[src/rtl/clock_pkg.sv]
// rtl/clock_pkg.sv - shared constants, edit state type and modulo-60 step helper
package clock_pkg;

    localparam logic [5:0] MAX_VAL = 6'd59;

    // Defaults sized for a 50 MHz system clock
    localparam int DEF_DEBOUNCE_CYC = 50_000;
    localparam int DEF_HOLD_CYC     = 25_000_000;
    localparam int DEF_REPEAT_CYC   = 5_000_000;
    localparam int DEF_TIMEOUT_CYC  = 500_000_000;

    typedef enum logic [1:0] {
        IDLE     = 2'd0,
        EDIT_MIN = 2'd1,
        EDIT_SEG = 2'd2
    } edit_state_t;

    // One step up or down on a 0..59 field; out-of-range inputs land back in range
    function automatic logic [5:0] step_mod60(input logic [5:0] v, input logic up);
        if (up) begin
            return (v >= MAX_VAL) ? 6'd0 : v + 6'd1;
        end else begin
            return ((v == 6'd0) || (v > MAX_VAL)) ? MAX_VAL : v - 6'd1;
        end
    endfunction

endpackage

[src/rtl/btn_cond.sv]
// rtl/btn_cond.sv - push-button synchronizer, debouncer, press pulse and auto-repeat
module btn_cond
    import clock_pkg::*;
#(
    parameter int DEBOUNCE_CYC = DEF_DEBOUNCE_CYC,
    parameter int HOLD_CYC     = DEF_HOLD_CYC,
    parameter int REPEAT_CYC   = DEF_REPEAT_CYC,
    parameter bit REPEAT_EN    = 1'b1
) (
    input  logic clk,
    input  logic rst_n,
    input  logic btn_raw,
    output logic pulse
);

    localparam int DB_W   = $clog2(DEBOUNCE_CYC + 1);
    localparam int RP_MAX = (HOLD_CYC > REPEAT_CYC) ? HOLD_CYC : REPEAT_CYC;
    localparam int RP_W   = $clog2(RP_MAX + 1);

    localparam logic [DB_W-1:0] DB_LAST   = DB_W'(DEBOUNCE_CYC - 1);
    localparam logic [RP_W-1:0] HOLD_LAST = RP_W'(HOLD_CYC - 1);
    localparam logic [RP_W-1:0] REP_LAST  = RP_W'(REPEAT_CYC - 1);

    logic            sync1, sync2;
    logic            level, level_d;
    logic [DB_W-1:0] db_cnt;
    logic [RP_W-1:0] rep_cnt;
    logic            rep_armed;
    logic            press, held, rep_fire;

    assign press    = level & ~level_d;
    assign held     = level & level_d;
    assign rep_fire = REPEAT_EN && held &&
                      ((!rep_armed && (rep_cnt == HOLD_LAST)) ||
                       ( rep_armed && (rep_cnt == REP_LAST)));

    // Two-flop synchronizer for the asynchronous button
    always_ff @(posedge clk or negedge rst_n) begin
        if (!rst_n) begin
            sync1 <= 1'b0;
            sync2 <= 1'b0;
        end else begin
            sync1 <= btn_raw;
            sync2 <= sync1;
        end
    end

    // Accept a new level only after DEBOUNCE_CYC consecutive differing samples
    always_ff @(posedge clk or negedge rst_n) begin
        if (!rst_n) begin
            db_cnt <= '0;
            level  <= 1'b0;
        end else if (sync2 == level) begin
            db_cnt <= '0;
        end else if (db_cnt == DB_LAST) begin
            level  <= sync2;
            db_cnt <= '0;
        end else begin
            db_cnt <= db_cnt + 1'b1;
        end
    end

    // Hold timer: first repeat HOLD_CYC after the press, then every REPEAT_CYC; release clears it
    always_ff @(posedge clk or negedge rst_n) begin
        if (!rst_n) begin
            rep_cnt   <= '0;
            rep_armed <= 1'b0;
        end else if (!REPEAT_EN || !held) begin
            rep_cnt   <= '0;
            rep_armed <= 1'b0;
        end else if (rep_fire) begin
            rep_cnt   <= '0;
            rep_armed <= 1'b1;
        end else begin
            rep_cnt <= rep_cnt + 1'b1;
        end
    end

    // Registered one-cycle event pulse from the press edge or a repeat tick
    always_ff @(posedge clk or negedge rst_n) begin
        if (!rst_n) begin
            level_d <= 1'b0;
            pulse   <= 1'b0;
        end else begin
            level_d <= level;
            pulse   <= press | rep_fire;
        end
    end

endmodule

[src/rtl/time_set_editor.sv]
// rtl/time_set_editor.sv - button-driven min:sec edit FSM with commit strobe and idle timeout
module time_set_editor
    import clock_pkg::*;
#(
    parameter int DEBOUNCE_CYC = DEF_DEBOUNCE_CYC,
    parameter int HOLD_CYC     = DEF_HOLD_CYC,
    parameter int REPEAT_CYC   = DEF_REPEAT_CYC,
    parameter int TIMEOUT_CYC  = DEF_TIMEOUT_CYC
) (
    input  logic       clk,
    input  logic       rst_n,
    input  logic       btn_mode,
    input  logic       btn_up,
    input  logic       btn_down,
    input  logic [5:0] Minutos,
    input  logic [5:0] Segundos,
    output logic       setTime,
    output logic       field_sel,
    output logic [5:0] MinutosPulsa,
    output logic [5:0] SegundosPulsa,
    output logic       load_time
);

    localparam int TMO_W = $clog2(TIMEOUT_CYC + 1);
    localparam logic [TMO_W-1:0] TMO_LAST = TMO_W'(TIMEOUT_CYC - 1);

    logic mode_p, up_p, down_p;

    btn_cond #(
        .DEBOUNCE_CYC(DEBOUNCE_CYC), .HOLD_CYC(HOLD_CYC),
        .REPEAT_CYC(REPEAT_CYC), .REPEAT_EN(1'b0)
    ) u_mode (.clk(clk), .rst_n(rst_n), .btn_raw(btn_mode), .pulse(mode_p));

    btn_cond #(
        .DEBOUNCE_CYC(DEBOUNCE_CYC), .HOLD_CYC(HOLD_CYC),
        .REPEAT_CYC(REPEAT_CYC), .REPEAT_EN(1'b1)
    ) u_up (.clk(clk), .rst_n(rst_n), .btn_raw(btn_up), .pulse(up_p));

    btn_cond #(
        .DEBOUNCE_CYC(DEBOUNCE_CYC), .HOLD_CYC(HOLD_CYC),
        .REPEAT_CYC(REPEAT_CYC), .REPEAT_EN(1'b1)
    ) u_down (.clk(clk), .rst_n(rst_n), .btn_raw(btn_down), .pulse(down_p));

    edit_state_t      state, state_n;
    logic [5:0]       min_n, seg_n;
    logic             set_n, fsel_n, load_n;
    logic [TMO_W-1:0] tmo_cnt, tmo_n;
    logic             any_p, step_up, step_dn;

    assign any_p   = mode_p | up_p | down_p;
    assign step_up = up_p & ~down_p;
    assign step_dn = down_p & ~up_p;

    // State, edited values, registered outputs and timeout counter
    always_ff @(posedge clk or negedge rst_n) begin
        if (!rst_n) begin
            state         <= IDLE;
            MinutosPulsa  <= 6'd0;
            SegundosPulsa <= 6'd0;
            setTime       <= 1'b0;
            field_sel     <= 1'b0;
            load_time     <= 1'b0;
            tmo_cnt       <= '0;
        end else begin
            state         <= state_n;
            MinutosPulsa  <= min_n;
            SegundosPulsa <= seg_n;
            setTime       <= set_n;
            field_sel     <= fsel_n;
            load_time     <= load_n;
            tmo_cnt       <= tmo_n;
        end
    end

    // Next state, field arithmetic and timeout; mode outranks up/down in the same cycle
    always_comb begin
        state_n = state;
        min_n   = MinutosPulsa;
        seg_n   = SegundosPulsa;
        load_n  = 1'b0;
        tmo_n   = tmo_cnt;

        case (state)
            IDLE: begin
                tmo_n = '0;
                if (mode_p) begin
                    state_n = EDIT_MIN;
                    min_n   = (Minutos  > MAX_VAL) ? MAX_VAL : Minutos;
                    seg_n   = (Segundos > MAX_VAL) ? MAX_VAL : Segundos;
                end
            end
            EDIT_MIN, EDIT_SEG: begin
                if (any_p) begin
                    tmo_n = '0;
                end else if (tmo_cnt == TMO_LAST) begin
                    tmo_n   = '0;
                    state_n = IDLE;
                end else begin
                    tmo_n = tmo_cnt + 1'b1;
                end

                if (mode_p) begin
                    if (state == EDIT_MIN) begin
                        state_n = EDIT_SEG;
                    end else begin
                        state_n = IDLE;
                        load_n  = 1'b1;
                    end
                end else if (step_up || step_dn) begin
                    if (state == EDIT_MIN) begin
                        min_n = step_mod60(MinutosPulsa, step_up);
                    end else begin
                        seg_n = step_mod60(SegundosPulsa, step_up);
                    end
                end
            end
            default: begin
                state_n = IDLE;
                tmo_n   = '0;
            end
        endcase

        set_n  = (state_n == EDIT_MIN) || (state_n == EDIT_SEG);
        fsel_n = (state_n == EDIT_SEG);
    end

endmodule
[config.mk]
export PLATFORM = ihp-sg13g2
export DESIGN_NAME = time_set_editor
export DESIGN_NICKNAME = d
export VERILOG_FILES = /design/src/rtl/clock_pkg.sv /design/src/rtl/btn_cond.sv /design/src/rtl/time_set_editor.sv
export SDC_FILE = /design/constraint.sdc
export NUM_CORES = 1
export LEC_CHECK = 0
export ABC_AREA = 0
export BUFFER_PORTS_ARGS = -buffer_cell sg13g2_buf_2
export CORE_MARGIN = 18
export CORE_UTILIZATION = 38
export DETAILED_ROUTE_END_ITERATION = 10
export PLACE_DENSITY = 0.62
export SYNTH_ARGS = -nofsm -noshare
export SYNTH_HDL_FRONTEND = slang
export SYNTH_SLANG_ARGS = --single-unit
[constraint.sdc]
create_clock -name clk -period 1.5 [get_ports clk]
set_input_delay 0.3 -clock clk [delete_from_list [all_inputs] [get_ports clk]]
set_output_delay 0.3 -clock clk [all_outputs]
set_load 0.1 [all_outputs]
; ---- Word-level counts from Yosys, hierarchy flattened
; Index checks and enable logic that the tools add are counted.
; Widths: inputs -> output; s select.
[op_classes]
add_sub_neg = 10
order_cmp = 6
n_eq_ne = 22
mux = 44
n_bitwise = 19
reduce_logical = 24
[op_table]
columns = op, n
row1 = $mux 25, 4
row2 = $mux 16, 6
row3 = $mux 6, 16
row4 = $mux 29, 3
row5 = $add 25x1->25 const B, 2
row6 = $eq 25x23->1 const B, 2
row7 = $eq 25x25->1 const B, 2
row8 = $add 16x1->16 const B, 3
row9 = $eq 16x16->1 const B, 3
row10 = $add 29x1->29 const B, 1
row11 = $eq 29x29->1 const B, 1
row12 = $gt 6x6->1 const B, 4
row13 = $pmux 6 s2, 2
row14 = $add 6x1->6 const B, 2
row15 = $ge 6x6->1 const B, 2
row16 = $logic_not 6->1, 2
row17 = $ne 2x2->1 const B, 6
row18 = $sub 6x1->6 const B, 2
row19 = $mux 2, 5
row20 = $reduce_and 5->1, 2
row21 = $not 1->1, 8
row22 = $and 1x1->1, 7
row23 = $mux 1, 7
row24 = $logic_and 1x1->1, 6
row25 = other kinds (12), 27
[totals]
register_bits = 161
input_bits = 17
out_inout_bits = 15
elab_cells = 154

; ---- Longest topological paths before layout
; Gate-level depths: netlist of the first run.
[logic_depth]
depth_word = 8
mapped_depth = 8
mapped_depth_nobuf = 5

; ---- By module
; A second synthesis of the first run with hierarchy kept.
[hier_totals]
cells_unflattened = 926
hier_area_um2 = 15734.4
[modules_own_cells]
columns = mod, instances, cells_per_inst, area_each_um2, seq_area_each_um2
row1 = btn_cond at u_down ..., 2, 249, 4416.2, 2302.5
row2 = time_set_editor, 1, 340, 5185.4, 2204.5
row3 = btn_cond at u_mode, 1, 88, 1716.4, 1028.8

; ---- Worst setup path after synthesis of the first run
; OpenSTA, ideal clock, no wires.
[synth_path]
path_type = reg2reg
startpoint = register, netlist name field_sel
endpoint = register SegundosPulsa[3]
setup_time_ps = 128
arrival_ps = 1340
t_required_ps = 1372
slack_ps = 32
stages_incl_launch_ff = 8
n_path_buf = 2
period_less_slack_ps = 1468
cell_sequence = dfrbpq_1 buf_2 inv_1 nor3_1 a21o_1 buf_1 mux2_1 o21ai_1
[synth_rtl]
columns = element, line_no
row1 = "end signal, assigned", time_set_editor.sv:67  ; SegundosPulsa <= seg_n;
row2 = "end, declared", time_set_editor.sv:20  ; output logic [5:0] SegundosPulsa,

; ---- Worst setup path in the final report of the first run
[layout_path]
startpoint = register u_up.rep_cnt[0]
endpoint = register u_up.rep_cnt[22]
[layout_via]
elab_chain_cells = 6
word_cells_on_any_way = 9
classes_between = 1 x add/sub / 2 x eq/ne / 2 x mux / 4 x reduce/logical
[layout_lines]
columns = element, line_no
row1 = "start, declared", btn_cond.sv:27  ; logic [RP_W-1:0] rep_cnt;
row2 = "start signal, assigned", btn_cond.sv:75  ; rep_cnt <= rep_cnt + 1'b1;
row3 = branches (longest 4 deep; another with $add 25x1->25), n/a
row4 = $mux 25 *, btn_cond.sv:71  ; end else if (rep_fire) begin
row5 = $mux 25 *, btn_cond.sv:68  ; end else if (!REPEAT_EN || !held) begin
; Every way passes the cells marked *.
; A chain may end at the register's enable or synchronous reset.

==> results of run 1 <==
[how the worst min path moves through the flow]
stage,from,to,slack [ns],cells after the start
6_report,Segundos[5],SegundosPulsa[5]$_DFFE_PN0P_,0.15,3
5_1_grt,Segundos[5],SegundosPulsa[5]$_DFFE_PN0P_,0.13,3
4_1_cts,Segundos[5],SegundosPulsa[5]$_DFFE_PN0P_,0.12,3
3_5_place_dp,u_mode.sync1$_DFF_PN0_,u_mode.sync2$_DFF_PN0_,0.19,0
3_3_place_gp,u_mode.sync1$_DFF_PN0_,u_mode.sync2$_DFF_PN0_,0.19,0
2_1_floorplan,u_down.sync1$_DFF_PN0_,u_down.sync2$_DFF_PN0_,0.18,0
[what timing repair did]
action                                  CTS  global route
hold buffers                              3             0
endpoints found under the setup margin    0             5
hold endpoints to repair                  3             0
setup buffers                             0             2
[metal layers]
layer | up-vias | share of wire, % | track usage [%]
Metal1 | 3371 | - | -
Metal2 | 2745 | 55 | 13.64
Metal3 | 48 | 45 | 9.149
Metal4 | 0 | 0.60 | 0
Metal5 | - | 0 | 0
[layout make-up]
| cell class | count | area, sq um | area share [%] |
|---|---|---|---|
| multi-input cells | 641 | 6577 | 38.46 |
| flip-flops and latches | 160 | 7838 | 45.84 |
| clock buffers | 49 | 1504 | 8.796 |
| repair buffers | 120 | 996.1 | 5.825 |
| inverters | 34 | 185.1 | 1.082 |
[cell usage after synthesis]
| master | number |
|---|---|
| buf_1 | 38 |
| nor2_1 | 153 |
| nand2_2 | 2 |
| a21o_1 | 7 |
| nand3_1 | 50 |
| xor2_1 | 83 |
| a221oi_1 | 7 |
| buf_2 | 15 |
| or3_1 | 3 |
| a21oi_2 | 1 |
| nor3_1 | 20 |
| inv_1 | 34 |
| o21ai_1 | 28 |
| nor2b_1 | 7 |
| or4_1 | 3 |
| nand2_1 | 67 |
| a21oi_1 | 13 |
| nand2b_1 | 16 |
| nand4_1 | 51 |
| and2_1 | 19 |
| dfrbpq_1 | 160 |
| buf_4 | 5 |
| xnor2_1 | 45 |
| mux2_1 | 6 |
| or2_1 | 7 |
| nand3b_1 | 4 |
| and3_1 | 2 |
| nor4_1 | 20 |
| and4_1 | 8 |
| nor3_2 | 3 |
| a22oi_1 | 10 |
| nor4_2 | 6 |
[logic make-up after synthesis]
| family | after synthesis | share of synthesized area [%] |
|---|---|---|
| XOR/XNOR | 128 | 12.32 |
| AND/OR/NAND/NOR | 441 | 26.02 |
| flip-flops | 160 | 51.96 |
| buffers and inverters | 92 | 4.438 |
| multiplexers | 6 | 0.7217 |
| AO/OA/AOI/OAI | 66 | 4.544 |
[through the flow]
stage	power (mW)	std cells	setup WS, ns
floorplan	5.863	893	0.03176
global placement	5.964	950	0.1845
detailed placement	5.967	950	0.1498
CTS	10.54	1002	0.1375
global route	10.74	1004	0.02949
finish	10.46	1004	0.1674
[power by group through the flow]
stage / Sequential, mW / Clock [mW] / Combinational (mW)
3_3_place_gp: 5.83 / 0 / 0.138
3_5_place_dp: 5.83 / 0 / 0.140
5_1_grt: 5.78 / 4.80 / 0.158
2_1_floorplan: 5.83 / 0 / 0.0335
6_report: 5.78 / 4.54 / 0.142
4_1_cts: 5.78 / 4.62 / 0.146
[worst register-to-register path, stage delays in order, from the launching register on]
cell and delay [ns]:
dfrbpq_1 0.22, nand4_1 0.22, nor3_2 0.18, nand4_1 0.18
o21ai_1 0.17, buf_1 0.18, nor2_1 0.06
[flip-flops by register name (all words and copies together) (netlist names), 6 cells and up]
register,count
MinutosPulsa,6
u_down.db_cnt,16
u_mode.db_cnt,16
u_up.db_cnt,16
u_down.rep_cnt,25
u_up.rep_cnt,25
SegundosPulsa,6
tmo_cnt,29
==> results.json, run 1 <==
{
  "synth.yosys.warnings": 1,
  "r2r-start": "u_up.rep_cnt[0]$_DFF_PN0_",
  "r2r_end": "u_up.rep_cnt[22]$_DFF_PN0_",
  "end_kind": "flip-flop",
  "ys_seq_area_share_pct": 51.96,
  "skew_ns": 0.008480,
  "leakagePower_nw": 1462,
  "wl_metal3_mm": 10.09,
  "cts_resized": 0,
  "wl_metal2_mm": 12.37,
  "fin_crit_sh_pct": 88.84,
  "rsz0062_at_grt": "no",
  "min_period_ns": 1.333,
  "syn_area_sq_mm": 0.01508,
  "crit_cells": 6,
  "failed_checks": "fanout limit",
  "final.setup.tns_ns": 0,
  "grt_pass1_wl_mm": 37.99,
  "final_area_sq_mm": 0.01710,
  "clock-sinks": 160,
  "slowest_delay_ns": 0.22,
  "crit_start": "u_up.rep_cnt[0]$_DFF_PN0_",
  "path_clk_slew_ns": 0.03,
  "area_growth_pct": 13.36,
  "vias_per_cell": 6.139,
  "cts_tree": "done",
  "cp_max_fo": 6,
  "insertion_delay_ns": 0.37,
  "slowest_stage": "dfrbpq_1",
  "synth_top_area_cell": "dfrbpq_1",
  "synth.avg_cell_area_sq_um": 16.89,
  "vias": 6164,
  "firstDrtPassIters": 4,
  "crit_type": "reg -> reg",
  "hold_slack_ns": 0.1475,
  "crit_path_frequent_cell": "nand4_1",
  "p_int_mw": 8.970,
  "pin_count": 32,
  "drv_cap": 0,
  "synthDistinctLibCells": 32,
  "drtAntennaViolNets": 0,
  "mostFrequentLayoutCell": "dfrbpq_1",
  "numCtsBuffers": 49,
  "drt_iter0_markers": 230,
  "grt-ovfl-total": 0,
  "ir_drop_v": 0.01568,
  "synthDominantCellAreaShare_pct": 51.96,
  "clockBufferDepth": 3,
  "hold_viol": 0,
  "final_core_util_pct": 43.78,
  "hold_path.class": "in -> reg",
  "crit_end": "u_up.rep_cnt[22]$_DFF_PN0_",
  "die_area_sq_mm": 0.05534,
  "power_switching_mw": 1.487,
  "drc": 0,
  "combPwrFrac_pct": 1.4,
  "drive_gt1_share_pct": 10.36,
  "wl_metal4_um": 136,
  "synth_nets": 910,
  "detail_route.wl_per_cell_um": 22.50,
  "diodes": 0,
  "rows": 52,
  "setup_viol": 0,
  "worst_pin_slew_ns": 0.3981,
  "routabilityCongestion": 0.4449,
  "clkPwrFrac_pct": 43.4,
  "r2r_slack_ns": 0.17,
  "synthCells": 893,
  "ys_ff_latch": 160,
  "arrival_ns": 1.58,
  "fin_nets": 1023,
  "cts.htree.levels": 5,
  "cts-root-buf": "buf_8",
  "crit_buf_inv": 1,
  "pwr-share-seq_pct": 55.3,
  "maxSlewHeadroom_pct": 84.12,
  "start_util_pct": 38.62,
  "worstPathRequired_ns": 1.75,
  "fill_cells": 2313,
  "fp.coreArea_sq_mm": 0.03906,
  "grt_pass1_vias": 6451,
  "io_buffers": 31,
  "die_h_um": 235.2,
  "wirelength_mm": 22.59,
  "startpoint_type": "flip-flop",
  "taps": 0,
  "slew_violations": 0,
  "drv_fanout": 1,
  "grtUsageTotal_pct": 5.585,
  "power_per_cell_area_mw_per_mm2": 611.5,
  "final_cell_mix": "160 x dfrbpq_1, 153 x nor2_1, 83 x xor2_1, 74 x buf_1, 67 x nand2_1",
  "fmax_mhz": 750.4,
  "hpwl_mm": 16.57,
  "dieWidth_um": 235.2,
  "place_area_sq_mm": 0.01553,
  "status": "finished, violations left",
  "grt_max_degree": 17,
  "antenna_found_initial": 0,
  "crit_chain": "nand4_1 > nor3_2 > nand4_1 > o21ai_1 > buf_1 > nor2_1",
  "crit_family": "simple AND/OR/NAND/NOR gates",
  "synth.area.top_cells": "dfrbpq_1 52%, xor2_1 8.0%, nor2_1 7.4%, xnor2_1 4.3%, nand4_1 3.7%",
  "power.share.switching_pct": 14.21,
  "reg2reg_depth": 6
}
Note: power is estimated with default switching activity, not from simulation.
==> run 2, diff against run 1 <==
- PLACE_DENSITY: 0.62 -> default
==> results.json, run 2 (synthesis gave the netlist of run 1 again) <==
{
  "die_h_um": 235.2,
  "path_clk_slew_ns": 0.03,
  "clockBufferDepth": 3,
  "rsz0062_at_grt": "no",
  "setup_viol": 0,
  "hold_end": "SegundosPulsa[5]$_DFFE_PN0P_",
  "fin_nets": 1022,
  "hpwl_mm": 16.28,
  "fmax_mhz": 730.6,
  "drive_gt1_share_pct": 11.27,
  "rows": 52,
  "firstDrtPassIters": 4,
  "vias": 6175,
  "cts.htree.levels": 5,
  "drt_iter0_markers": 206,
  "drtAntennaViolNets": 0,
  "pin_count": 32,
  "taps": 0,
  "final.setup.tns_ns": 0,
  "fill_cells": 2274,
  "drv_fanout": 1,
  "r2r_end": "u_down.rep_cnt[24]$_DFF_PN0_",
  "power_per_cell_area_mw_per_mm2": 608.2,
  "diodes": 0,
  "crit_type": "reg -> out",
  "routabilityCongestion": 0.4377,
  "final_cell_mix": "160 x dfrbpq_1, 153 x nor2_1, 83 x xor2_1, 67 x nand2_1, 65 x buf_1",
  "drc": 0,
  "min_period_ns": 1.369,
  "fp.coreArea_sq_mm": 0.03906,
  "fin_crit_sh_pct": 91.26,
  "arrival_ns": 1.07,
  "drv_cap": 0,
  "ir_drop_v": 0.01115,
  "skew_ns": 0.006816,
  "clock-sinks": 160,
  "hold_viol": 0,
  "mostFrequentLayoutCell": "dfrbpq_1",
  "slew_violations": 0,
  "area_growth_pct": 13.94,
  "max_flop_register": "tmo_cnt",
  "r2r-start": "u_down.rep_cnt[1]$_DFF_PN0_",
  "dieWidth_um": 235.2,
  "largest_reg_flops": 29,
  "cts-root-buf": "buf_8",
  "grt_pass1_wl_mm": 36.73,
  "status": "finished, violations left",
  "die_area_sq_mm": 0.05534,
  "cp_max_fo": 8,
  "leakagePower_nw": 1466,
  "worst_pin_slew_ns": 0.3953,
  "grt_pass1_vias": 6359,
  "hold_depth": 3,
  "end_kind": "primary output",
  "grt_max_degree": 17,
  "vias_per_cell": 6.157,
  "reg2reg_depth": 8,
  "failed_checks": "fanout limit",
  "grtUsageTotal_pct": 5.418,
  "startpoint_type": "flip-flop",
  "worstPathRequired_ns": 1.20,
  "maxSlewHeadroom_pct": 84.23,
  "cts_tree": "done",
  "total_power_mw": 10.45,
  "insertion_delay_ns": 0.37,
  "grt-ovfl-total": 0,
  "reg_top3": "tmo_cnt (29), u_down.rep_cnt (25), u_up.rep_cnt (25)",
  "io_buffers": 31,
  "detail_route.wl_per_cell_um": 22.07,
  "start_util_pct": 38.62,
  "wirelength_mm": 22.14,
  "worstHoldStart": "Segundos[5]",
  "r2r_slack_ns": 0.15,
  "hold_path.class": "in -> reg",
  "antenna_found_initial": 0,
  "numCtsBuffers": 49
}
==> run 2: layer usage <==
layer | global-route usage (%) | routed length [um] | vias up
Metal5 | 0 | 0 | -
Metal4 | 0.01578 | 284 | 0
Metal3 | 9.043 | 9992 | 68
Metal2 | 13.00 | 11860 | 2741
Metal1 | - | - | 3366
==> run 2: worst max path at each step <==
| stage | start | end | slack (ns) | cells past startpoint |
|---|---|---|---|---|
| after floorplan | field_sel$_DFF_PN0_ | SegundosPulsa[3]$_DFFE_PN0P_ | 0.03 | 7 |
| after global placement | u_down.rep_cnt[0]$_DFF_PN0_ | u_down.rep_cnt[16]$_DFF_PN0_ | 0.20 | 7 |
| after detailed placement | u_down.rep_cnt[0]$_DFF_PN0_ | u_down.rep_cnt[19]$_DFF_PN0_ | 0.17 | 7 |
| after CTS | u_down.rep_cnt[0]$_DFF_PN0_ | u_down.rep_cnt[11]$_DFF_PN0_ | 0.09 | 6 |
| after global routing | u_down.rep_cnt[1]$_DFF_PN0_ | u_down.rep_cnt[24]$_DFF_PN0_ | 0.04 | 8 |
| final | SegundosPulsa[2]$_DFFE_PN0P_ | SegundosPulsa[2] | 0.13 | 2 |
==> run 2: report_power, final <==
part / internal [mW] / switching [mW]
Clock: 3.16 / 1.37
Sequential: 5.76 / 0.0163
Combinational: 0.0551 / 0.0924
==> run 2: area by class of cell <==
class	count	area [sq um]	area share (%)
inverter	34	185.1	1.077
timing repair buffer	119	1076	6.260
multi-input combinational	641	6584	38.31
clock buffer	49	1504	8.751
sequential	160	7838	45.60
==> run 2: critical path, cell delays in order (launching register included) <==
cell,delay [ns]
dfrbpq_1,0.26
buf_1,0.19
buf_2,0.25
==> run 2: timing repair <==
item / CTS / global route
resized for setup: 0 / 1
hold buffers: 3 / 0
endpoints found under the hold margin: 3 / 0
setup buffers: 0 / 1
endpoints found under the setup margin: 0 / 10
==> run 2: stage by stage <==
step | hold slack, ns | utilization [%] | setup slack (ns) | cell area (sq um) | instances
3_3_place_gp | 0.1863 | 39.99 | 0.2019 | 15620 | 950
3_5_place_dp | 0.1862 | 39.99 | 0.1651 | 15620 | 950
4_1_cts | 0.1208 | 43.96 | 0.09450 | 17170 | 1002
5_1_grt | 0.1140 | 44.00 | 0.04213 | 17190 | 1003
2_1_floorplan | 0.1836 | - | 0.03176 | 15080 | 893
6_report | 0.1507 | 44.00 | 0.1312 | 17190 | 1003
==> run 3, diff against run 2 <==
- BUFFER_PORTS_ARGS: -buffer_cell sg13g2_buf_2 -> -buffer_cell sg13g2_buf_4
==> results.json, run 3 (synthesis gave the netlist of run 1 again) <==
{
  "status": "finished, violations left",
  "failed_checks": "fanout limit",
  "area_growth_pct": 14.43,
  "fp.coreArea_sq_mm": 0.03906,
  "pin_count": 32,
  "slew_violations": 0,
  "hold_path.class": "in -> reg",
  "insertion_delay_ns": 0.37,
  "power_per_cell_area_mw_per_mm2": 608.2,
  "place_area_sq_mm": 0.01571,
  "drive_gt1_share_pct": 10.84,
  "routabilityCongestion": 0.4374,
  "vias_per_cell": 6.180,
  "setup_viol": 0,
  "drtAntennaViolNets": 0,
  "hold_slack_ns": 0.1379,
  "clockBufferDepth": 3,
  "die_h_um": 235.2,
  "ir_drop_v": 0.01078,
  "total_power_mw": 10.50,
  "dp_cells": 944,
  "wirelength_mm": 22.39,
  "final_area_sq_mm": 0.01726,
  "rsz0062_at_grt": "yes",
  "final_cell_mix": "160 x dfrbpq_1, 153 x nor2_1, 83 x xor2_1, 67 x nand2_1, 62 x buf_1",
  "crit_type": "reg -> reg",
  "cp_max_fo": 8,
  "cts_tree": "done",
  "drv_fanout": 1,
  "detail_route.wl_per_cell_um": 22.48,
  "grt_pass1_wl_mm": 38.04,
  "vias": 6155,
  "dieWidth_um": 235.2,
  "mostFrequentLayoutCell": "dfrbpq_1",
  "drt_iter0_markers": 325,
  "maxSlewHeadroom_pct": 88.21,
  "numCtsBuffers": 49,
  "diodes": 0,
  "cts.htree.levels": 5,
  "startpoint_type": "flip-flop",
  "min_period_ns": 1.354,
  "die_area_sq_mm": 0.05534,
  "drv_cap": 0,
  "fin_nets": 1015,
  "reg_top3": "tmo_cnt (29), u_down.rep_cnt (25), u_up.rep_cnt (25)",
  "grt-ovfl-total": 0,
  "max_flop_register": "tmo_cnt",
  "leakagePower_nw": 1453,
  "antenna_found_initial": 0,
  "rows": 52,
  "fmax_mhz": 738.4,
  "worstPathRequired_ns": 1.74,
  "fin_crit_sh_pct": 90.28,
  "grt_max_degree": 17,
  "largest_reg_flops": 29,
  "clock-sinks": 160,
  "stdcell_count": 996,
  "start_util_pct": 38.62,
  "end_kind": "flip-flop",
  "cts-root-buf": "buf_8",
  "hold_viol": 0,
  "skew_ns": 0.006832,
  "firstDrtPassIters": 4,
  "grt_pass1_vias": 6381,
  "grtUsageTotal_pct": 5.599,
  "arrival_ns": 1.60,
  "taps": 0,
  "io_buffers": 31,
  "hpwl_mm": 16.30,
  "worst_pin_slew_ns": 0.2956,
  "drc": 0,
  "path_clk_slew_ns": 0.03
}
==> run 3: layer usage <==
metal	vias to the layer above	global-route usage [%]	routed length [um]
Metal5	-	0	0
Metal4	0	0	300
Metal3	79	9.006	9837
Metal2	2726	13.89	12250
Metal1	3350	-	-
==> run 3: worst max-delay path, stage by stage (launching register included) <==
cell	delay, ns
dfrbpq_1	0.23
nand4_1	0.22
nor4_2	0.22
buf_1	0.21
nand4_1	0.16
xor2_1	0.12
nor2_1	0.06
==> run 3: timing repair <==
item,CTS,global route
resized for setup,0,2
hold buffers,3,0
endpoints found under the hold margin,3,0
setup endpoints to repair,0,7
setup buffers,0,0
==> run 3: power breakdown <==
| part | switching (mW) | internal, mW | total (mW) |
|---|---|---|---|
| clock network | 1.41 | 3.16 | 4.57 |
| registers | 0.0159 | 5.76 | 5.78 |
| logic | 0.0910 | 0.0606 | 0.152 |
| total | 1.52 | 8.98 | 10.5 |
==> run 3: area by class of cell <==
type,instances,area [sq um]
Fill cell,2316,21800
Sequential cell,160,7838
Multi-Input combinational cell,641,6577
Clock buffer,49,1504
Timing Repair Buffer,112,1158
Inverter,34,185.1
==> run 3: path summary, 6_finish.rpt <==
check | start | to | slack (ns) | cells past startpoint
hold / removal | Minutos[5] | MinutosPulsa[5]$_DFFE_PN0P_ | 0.14 | 3
setup / recovery | tmo_cnt[4]$_DFF_PN0_ | tmo_cnt[24]$_DFF_PN0_ | 0.15 | 6
setup reg to reg | tmo_cnt[4]$_DFF_PN0_ | tmo_cnt[24]$_DFF_PN0_ | 0.15 | 6
max in group asynchronous | rst_n | u_mode.db_cnt[8]$_DFF_PN0_ | 0.88 | 4
min in group asynchronous | rst_n | u_down.db_cnt[12]$_DFF_PN0_ | 0.16 | 1
hold reg to reg | u_down.sync1$_DFF_PN0_ | u_down.sync2$_DFF_PN0_ | 0.19 | 0
==> run 3: metrics by stage <==
step                utilization, %     TNS, ns  worst slack [ns]
finish                       44.19           0            0.1458
detailed placement           40.21           0            0.1300
CTS                          44.18           0            0.1332
global route                 44.19  -0.0004581        -0.0004581
global placement             40.21           0            0.1752
floorplan                        -           0           0.03176
